**src/rtl/lsu.sv**
```systemverilog
// Load/store unit between execute and a big-endian, byte-addressed data memory.
// Define LSU_MISALIGN_EN to split misaligned 2/4-byte accesses into byte accesses.
module lsu (
    input  logic        i_clk,
    input  logic        i_rst_n,
    input  logic        i_req,
    input  logic        i_we,
    input  logic [2:0]  i_size,
    input  logic        i_sign,
    input  logic [31:0] i_addr,
    input  logic [31:0] i_wdata,
    output logic        o_ready,
    output logic        o_done,
    output logic        o_err,
    output logic [31:0] o_rdata,
    output logic [31:0] o_mem_addr,
    output logic [2:0]  o_mem_insize,
    output logic        o_mem_insign,
    output logic [2:0]  o_mem_outsize,
    output logic [31:0] o_mem_wdata,
    input  logic [31:0] i_mem_rdata
);

    typedef enum logic [1:0] {
        IDLE,
        ACCESS,
`ifdef LSU_MISALIGN_EN
        SPLIT,
`endif
        DONE
    } state_t;

    state_t state;
    logic   we_q;

    function automatic logic size_legal(input logic [2:0] s);
        return (s == 3'd1) || (s == 3'd2) || (s == 3'd4);
    endfunction

    function automatic logic is_aligned(input logic [2:0] s, input logic [31:0] a);
        case (s)
            3'd2:    return ~a[0];
            3'd4:    return (a[1:0] == 2'b00);
            default: return 1'b1;
        endcase
    endfunction

`ifdef LSU_MISALIGN_EN
    logic [2:0]  size_q;
    logic        sign_q;
    logic [31:0] wdata_q;
    logic [31:0] acc;
    logic [1:0]  k;
    logic [2:0]  field_idx;
    logic [31:0] next_acc;
    logic [31:0] ext_acc;
    logic        last;

    // Byte k of a big-endian access lives in field (size-1-k) of the right-justified word.
    function automatic logic [7:0] byte_field(input logic [31:0] d, input logic [2:0] s,
                                              input logic [1:0] kk);
        logic [2:0] idx;
        idx = s - 3'd1 - {1'b0, kk};
        return d[{idx[1:0], 3'b000} +: 8];
    endfunction

    always_comb begin
        field_idx = size_q - 3'd1 - {1'b0, k};
        next_acc  = acc | ({24'h0, i_mem_rdata[7:0]} << {field_idx[1:0], 3'b000});
        last      = ({1'b0, k} == (size_q - 3'd1));
        ext_acc   = (sign_q && (size_q == 3'd2)) ? {{16{next_acc[15]}}, next_acc[15:0]}
                                                 : next_acc;
    end
`endif

    always_ff @(posedge i_clk or negedge i_rst_n) begin
        if (!i_rst_n) begin
            state         <= IDLE;
            we_q          <= 1'b0;
            o_ready       <= 1'b1;
            o_done        <= 1'b0;
            o_err         <= 1'b0;
            o_rdata       <= 32'h0;
            o_mem_addr    <= 32'h0;
            o_mem_insize  <= 3'd0;
            o_mem_insign  <= 1'b0;
            o_mem_outsize <= 3'd0;
            o_mem_wdata   <= 32'h0;
`ifdef LSU_MISALIGN_EN
            size_q        <= 3'd0;
            sign_q        <= 1'b0;
            wdata_q       <= 32'h0;
            acc           <= 32'h0;
            k             <= 2'd0;
`endif
        end else begin
            case (state)
                IDLE: begin
                    if (i_req) begin
                        we_q    <= i_we;
                        o_ready <= 1'b0;
`ifdef LSU_MISALIGN_EN
                        size_q  <= i_size;
                        sign_q  <= i_sign;
                        wdata_q <= i_wdata;
`endif
                        if (!size_legal(i_size)) begin
                            state  <= DONE;
                            o_done <= 1'b1;
                            o_err  <= 1'b1;
                        end else if (is_aligned(i_size, i_addr)) begin
                            state      <= ACCESS;
                            o_mem_addr <= i_addr;
                            if (i_we) begin
                                o_mem_outsize <= i_size;
                                o_mem_wdata   <= i_wdata;
                            end else begin
                                o_mem_insize <= i_size;
                                o_mem_insign <= i_sign;
                            end
                        end else begin
`ifdef LSU_MISALIGN_EN
                            state      <= SPLIT;
                            k          <= 2'd0;
                            acc        <= 32'h0;
                            o_mem_addr <= i_addr;
                            if (i_we) begin
                                o_mem_outsize <= 3'd1;
                                o_mem_wdata   <= {24'h0, byte_field(i_wdata, i_size, 2'd0)};
                            end else begin
                                o_mem_insize <= 3'd1;
                                o_mem_insign <= 1'b0;
                            end
`else
                            state  <= DONE;
                            o_done <= 1'b1;
                            o_err  <= 1'b1;
`endif
                        end
                    end
                end
                ACCESS: begin
                    if (!we_q)
                        o_rdata <= i_mem_rdata;
                    o_mem_addr    <= 32'h0;
                    o_mem_insize  <= 3'd0;
                    o_mem_insign  <= 1'b0;
                    o_mem_outsize <= 3'd0;
                    o_mem_wdata   <= 32'h0;
                    state         <= DONE;
                    o_done        <= 1'b1;
                    o_err         <= 1'b0;
                end
`ifdef LSU_MISALIGN_EN
                SPLIT: begin
                    if (last) begin
                        if (!we_q)
                            o_rdata <= ext_acc;
                        o_mem_addr    <= 32'h0;
                        o_mem_insize  <= 3'd0;
                        o_mem_insign  <= 1'b0;
                        o_mem_outsize <= 3'd0;
                        o_mem_wdata   <= 32'h0;
                        state         <= DONE;
                        o_done        <= 1'b1;
                        o_err         <= 1'b0;
                    end else begin
                        acc         <= next_acc;
                        k           <= k + 2'd1;
                        o_mem_addr  <= o_mem_addr + 32'd1;
                        o_mem_wdata <= {24'h0, byte_field(wdata_q, size_q, k + 2'd1)};
                    end
                end
`endif
                DONE: begin
                    state   <= IDLE;
                    o_done  <= 1'b0;
                    o_err   <= 1'b0;
                    o_ready <= 1'b1;
                end
                default: begin
                    state   <= IDLE;
                    o_done  <= 1'b0;
                    o_err   <= 1'b0;
                    o_ready <= 1'b1;
                end
            endcase
        end
    end

endmodule

```
**config.mk**
```make
export PLATFORM = asap7
export DESIGN_NAME = lsu
export DESIGN_NICKNAME = d
export VERILOG_FILES = /design/src/rtl/lsu.sv
export SDC_FILE = /design/constraint.sdc
export NUM_CORES = 1
export LEC_CHECK = 0
export BUFFER_PORTS_ARGS = -buffer_cell BUFx4_ASAP7_75t_R
export CAP_MARGIN = 20
export CORE_MARGIN = 1
export CORE_UTILIZATION = 49
export CORNER = TC
export CTS_BUF_LIST = BUFx16f_ASAP7_75t_R
export CTS_CLUSTER_SIZE = 40
export DETAILED_ROUTE_END_ITERATION = 6
export PLACE_DENSITY_LB_ADDON = 0.1
export SYNTH_ARGS = -nofsm -noshare
export SYNTH_HDL_FRONTEND = slang
export SYNTH_SLANG_ARGS = --single-unit
```
**constraint.sdc**
```tcl
# times in ps, capacitances in fF
create_clock -name i_clk -period 295 [get_ports i_clk]
set_input_delay 29.5 -clock i_clk [delete_from_list [all_inputs] [get_ports i_clk]]
set_output_delay 29.5 -clock i_clk [all_outputs]
set_load 2 [all_outputs]
```
# Word level (Yosys, flattened, before mapping)

Index checks and enable logic that the tools add are counted.

Register bits after elaboration: 109
Input port bits: 104
Word-level logic and storage cells: 75

Equality and inequality tests: 10
Mux-type cells: 39
Bitwise operators: 3
Reductions and logical operators: 12

Operator list:

| cell               | number |
|---|---|
| $mux 32            | 7 |
| $pmux 32 s2        | 2 |
| $mux 3             | 8 |
| $mux 1             | 12 |
| $pmux 3 s2         | 2 |
| $ne 2x2->1 const B | 5 |
| $reduce_and 5->1   | 2 |
| $pmux 1 s2         | 4 |
| $reduce_and 2->1   | 4 |
| $mux 2             | 3 |
| $logic_not 2->1    | 2 |
| $pmux 2 s2         | 1 |
| $reduce_and 4->1   | 1 |
| $eq 3x1->1 const B | 1 |
| $eq 3x2->1 const B | 1 |
| $eq 3x3->1 const B | 1 |
| $ne 3x3->1 const B | 1 |
| $not 1->1          | 3 |
| $eq 2x1->1 const B | 1 |
| $logic_or 1x1->1   | 2 |
| $reduce_bool 2->1  | 1 |

# Longest topological paths before layout

Word-level depth: 10
Gate-level depth with buffers: 7

# Worst setup path before layout

Ideal clock, no wire load.

Kind: register to register
Start point: reg state[0]
End point: reg o_rdata[10]
Arrival: 227.2 ps
Required time: 286.5 ps
Path slack: 59.3 ps
Cell stages (with the launch flop): 7
Clock period less this slack: 235.7 ps
Path through: DFFASRHQNx1 -> INVx1 -> AND3x1 -> BUFx2 -> BUFx2 -> NOR2x1 -> AO21x1

Cells in the longest elaborated chain, start to end: 2

RTL lines:

| what                              | RTL line | text |
|---|---|---|
| start: declaration                | 33       | `state_t state;` |
| start signal: assignment          | 78       | `state <= IDLE;` |
| start signal: assignment          | 108      | `state <= DONE;` |
| start signal: assignment          | 112      | `state <= ACCESS;` |
| $eq 2x1->1                        | 97       | `case (state)` |
| $reduce_and 2->1 (no source line) | --       |  |
| end signal: assignment            | 144      | `o_rdata <= i_mem_rdata;` |
| end: declaration                  | 15       | `output logic [31:0] o_rdata,` |

No other way between the ends.
A chain may end at the register's enable or synchronous reset.

# Final worst setup path

Start point: reg state[0]
End point: reg o_mem_addr[10]

Cells in the longest elaborated chain, start to end: 3
Elaborated cells between the ends (all ways): 8
Classes of those cells: eq/ne: 4; mux: 1; reduce/logical: 3

RTL lines:

| what                                                                    | RTL line | text |
|---|---|---|
| $eq 2x1->1 / $logic_not 2->1 (equally long branches)                    | 97       |  |
| $reduce_bool 2->1 (no source line) / $ne 2x2->1 (equally long branches) | --       |  |
| $reduce_and 4->1 (no source line)                                       | --       |  |
| end signal: assignment                                                  | 113      | `o_mem_addr <= i_addr;` |
| end: declaration                                                        | 16       | `output logic [31:0] o_mem_addr,` |

Several ways; a longest one is shown, not always the timed one.

==> impl_results.md <==
- Outcome: finished, violations left
- Failing checks: negative hold slack
- Final core occ: 69.33%
- CTS tree: built
- Pleak: roughly 79 nW
- Clock root cell: BUFx16f
- Initial DRC Count: 239
- Setup-failing EPs final: 0
- Leading post-synthesis cells by cell area: DFFASRHQNx1 54%, AO221x1 6.5%, INVx1 6.4%
- Max Clock Freq: between 3000 and 4000 MHz
- R2r endpoint: o_mem_addr[10]
- HPWL Detailed: 1332 um
- Complex-gate fraction of the synthesized area: roughly a fifth
- Starting density of the core: roughly half
- Adder-cell share of the synthesized area: 0%
- Antenna-violating nets left: 0
- Synth cell types: 26
- Req. time, crit path: roughly 340 ps
- Max_cap viols: 0
- Syn Std Cell Area: 76.79 um2
- Min cycle time layout: 275.8 ps
- Area of the core: 154.9 um2
- DRT M2 WL: 624 um
- HP Class: in2async
- Flops & latches, synth: 109
- Fin crit share: 93.49%
- Share of flip-flops with an asynchronous set or reset: 100.0%
- Worst skew pair latency: slightly below 50 ps
- Fill cells: between 800 and 900
- Warnings, synthesis: 1
- I/O pin cnt: between 200 and 250
- Final hold slack: -3.133 ps
- Reg2reg start: state[0]
- Antenna cells: 0
- Critical Path Sink: o_mem_addr[10]
- Final Max Tran Viols: 0
- Vias/cell: about 6.6
- M4 WL: roughly 200 um
- Synth Area per Inst: 0.1509 um2
- Cts repair resizes: 0
- Slew headroom: 48.44%
- H-tree Lvls: 3
- FP Rows: 46
- Most frequent cell after synthesis: INVx1
- Final Skew: approximately 4.2 ps
- Die area: about 210 um2
- Critical Path Sink Type: flop
- # nets final: between 900 and 1000
- Max FO, Critical Path: between 80 and 90
- Critical path type: reg2reg
- Num CTS Buffers: 9
- Die X: about 15 um
- Largest area contributor in the synthesized netlist: DFFASRHQNx1
- Drt pass-1 iters: 4
- Max VDD drop: between 6 and 7 mV
- Cts hold-fix bufs: 0
- Endpoints failing hold: 2
- Top_reg_cell synth: DFFASRHQNx1
- Slew @ Worst Pin: between 150 and 200 ps
- CTS sink cnt: around 110
- Routed M3 length: roughly 830 um
- CP Data Arrival Time: 316 ps
- Mapped Cells: around 510
- Largest net degree at the start of global routing: 83
- Yosys top cell area share: between 50% and 60%
- Pwr dens: around 17000 nW/um2
- Max Root-Sink Buffers: 2
- Largest family of logic cells by synthesized area: compound AO/OA/AOI/OAI gates
- Drt wl/cell: just under 2 um
- RSZ-0062 raised after global routing: no
- Die height: between 10 and 15 um
- GRT Residual Overflow: 0
- Post-CTS setup buffer count: 0
- Clock Pin Slew Worst Setup and Hold Paths: about 13 ps
- First-pass GRT wire length: ~2900 um
- R2R setup slack: around 19 ps
- GPL Wtd Cong: 0.5697
- Drt total wl: 1771 um
- DRC errors left: 0
- Simple-gate share of the synthesized area: 15.02%
- CP Launch Type: flop
- Critical path origin: state[0]
- XOR/XNOR Fraction of Synth Area: 0%
- Total power: between 1.5 and 2 mW
- GRT Total Usage: a little over a tenth
- Port Buf Inserts: roughly 210
- Vias: between 5000 and 6000
- Layout cell share with drive strength beyond 1: a little under two fifths
- Area grow syn2layout: 39.87%
- Top post-synthesis cells by count: 112 x INVx1, 109 x DFFASRHQNx1, 39 x AND2x2, 39 x AO21x1, 36 x AND4x1
- Vias in the first global route: approximately 5700
- Register area share after synthesis: about 54%
- Setup TNS Final: 0 ps
- Reg2Reg Depth: 4
[stage by stage]
step / hold slack (ps) / instances / instance area, um2 / setup slack [ps]
global placement: 58.79 / 894 / 104.3 / 31.40
global route: 2.139 / 908 / 107.4 / 36.73
finish: -3.133 / 908 / 107.4 / 19.19
detailed placement: 59.14 / 894 / 104.3 / 23.36
CTS: 8.815 / 908 / 107.4 / 50.18
floorplan: 2.832 / 617 / 81.52 / 59.27
[flip-flops by register name, summed over array words and instances (netlist names)]
name and cells:
o_done 1, o_ready 1, state 2, o_rdata 32, o_mem_addr 32, o_mem_insign 1
o_err 1, o_mem_wdata 32, we_q 1, o_mem_insize 3, o_mem_outsize 3
[final cells by class]
class / count / area, um2 / share of cell area [%]
clock inverters: 5 / 0.2624 / 0.2443
tie cells: 109 / 4.768 / 4.439
inverters: 113 / 4.957 / 4.615
clock buffers: 9 / 2.887 / 2.688
multi-input cells: 249 / 27.54 / 25.64
well taps: 92 / 2.683 / 2.498
repair buffers: 222 / 22.99 / 21.41
flip-flops and latches: 109 / 41.32 / 38.47
[routing by layer]
metal / part of all wire, % / global-route usage (%) / up-vias
M1: - / - / 2207
M2: 35 / 23.94 / 3197
M3: 47 / 19.69 / 435
M4: 11 / 3.377 / 121
M5: 6.7 / 4.681 / 0
M6: 0 / 0 / 0
M7: 0 / 0 / -
[layout by cell type (no fill, tap or decap), drive strengths merged]
cell,count
INV,118
NOR3,1
OR3,1
BUF,231
AND3,6
AND4,36
AO32,2
TIEHI,109
OA21,1
DFFASRHQN,109
AO21,39
AO31,3
OA31,2
OR4,1
AOI21,1
AO22,44
NOR2,34
NAND2,3
OR5,1
OR2,1
AO221,34
AND2,39
[critical path, cell delays in order (launching register included)]
cell         delay, ps
DFFASRHQNx1         64
BUFx6f              34
AO21x1              47
BUFx3               33
AO22x1              37
[power breakdown]
part	total [mW]	internal, mW	switching (mW)
combinational	0.798	0.452	0.347
clock	0.368	0.213	0.155
sequential	0.684	0.615	0.0690
total	1.85	1.28	0.570
[logic make-up after synthesis]
kind of cell / count (synthesis)
AOI/OAI and AO/OA: 126
and+or+nand+nor: 123
buffers and inverters: 150
other: 1
DFF: 109
[worst min-delay path by stage]
stage            start        endpoint  slack, ps
2_1_floorplan  i_rst_n         o_ready          3
3_3_place_gp   o_ready         o_ready         59
3_5_place_dp   o_ready         o_ready         59
4_1_cts        i_rst_n  o_mem_addr[27]          9
5_1_grt        i_rst_n  o_mem_addr[11]          2
6_report       i_rst_n  o_mem_addr[27]         -3
Power figures use the tool's default switching activity.
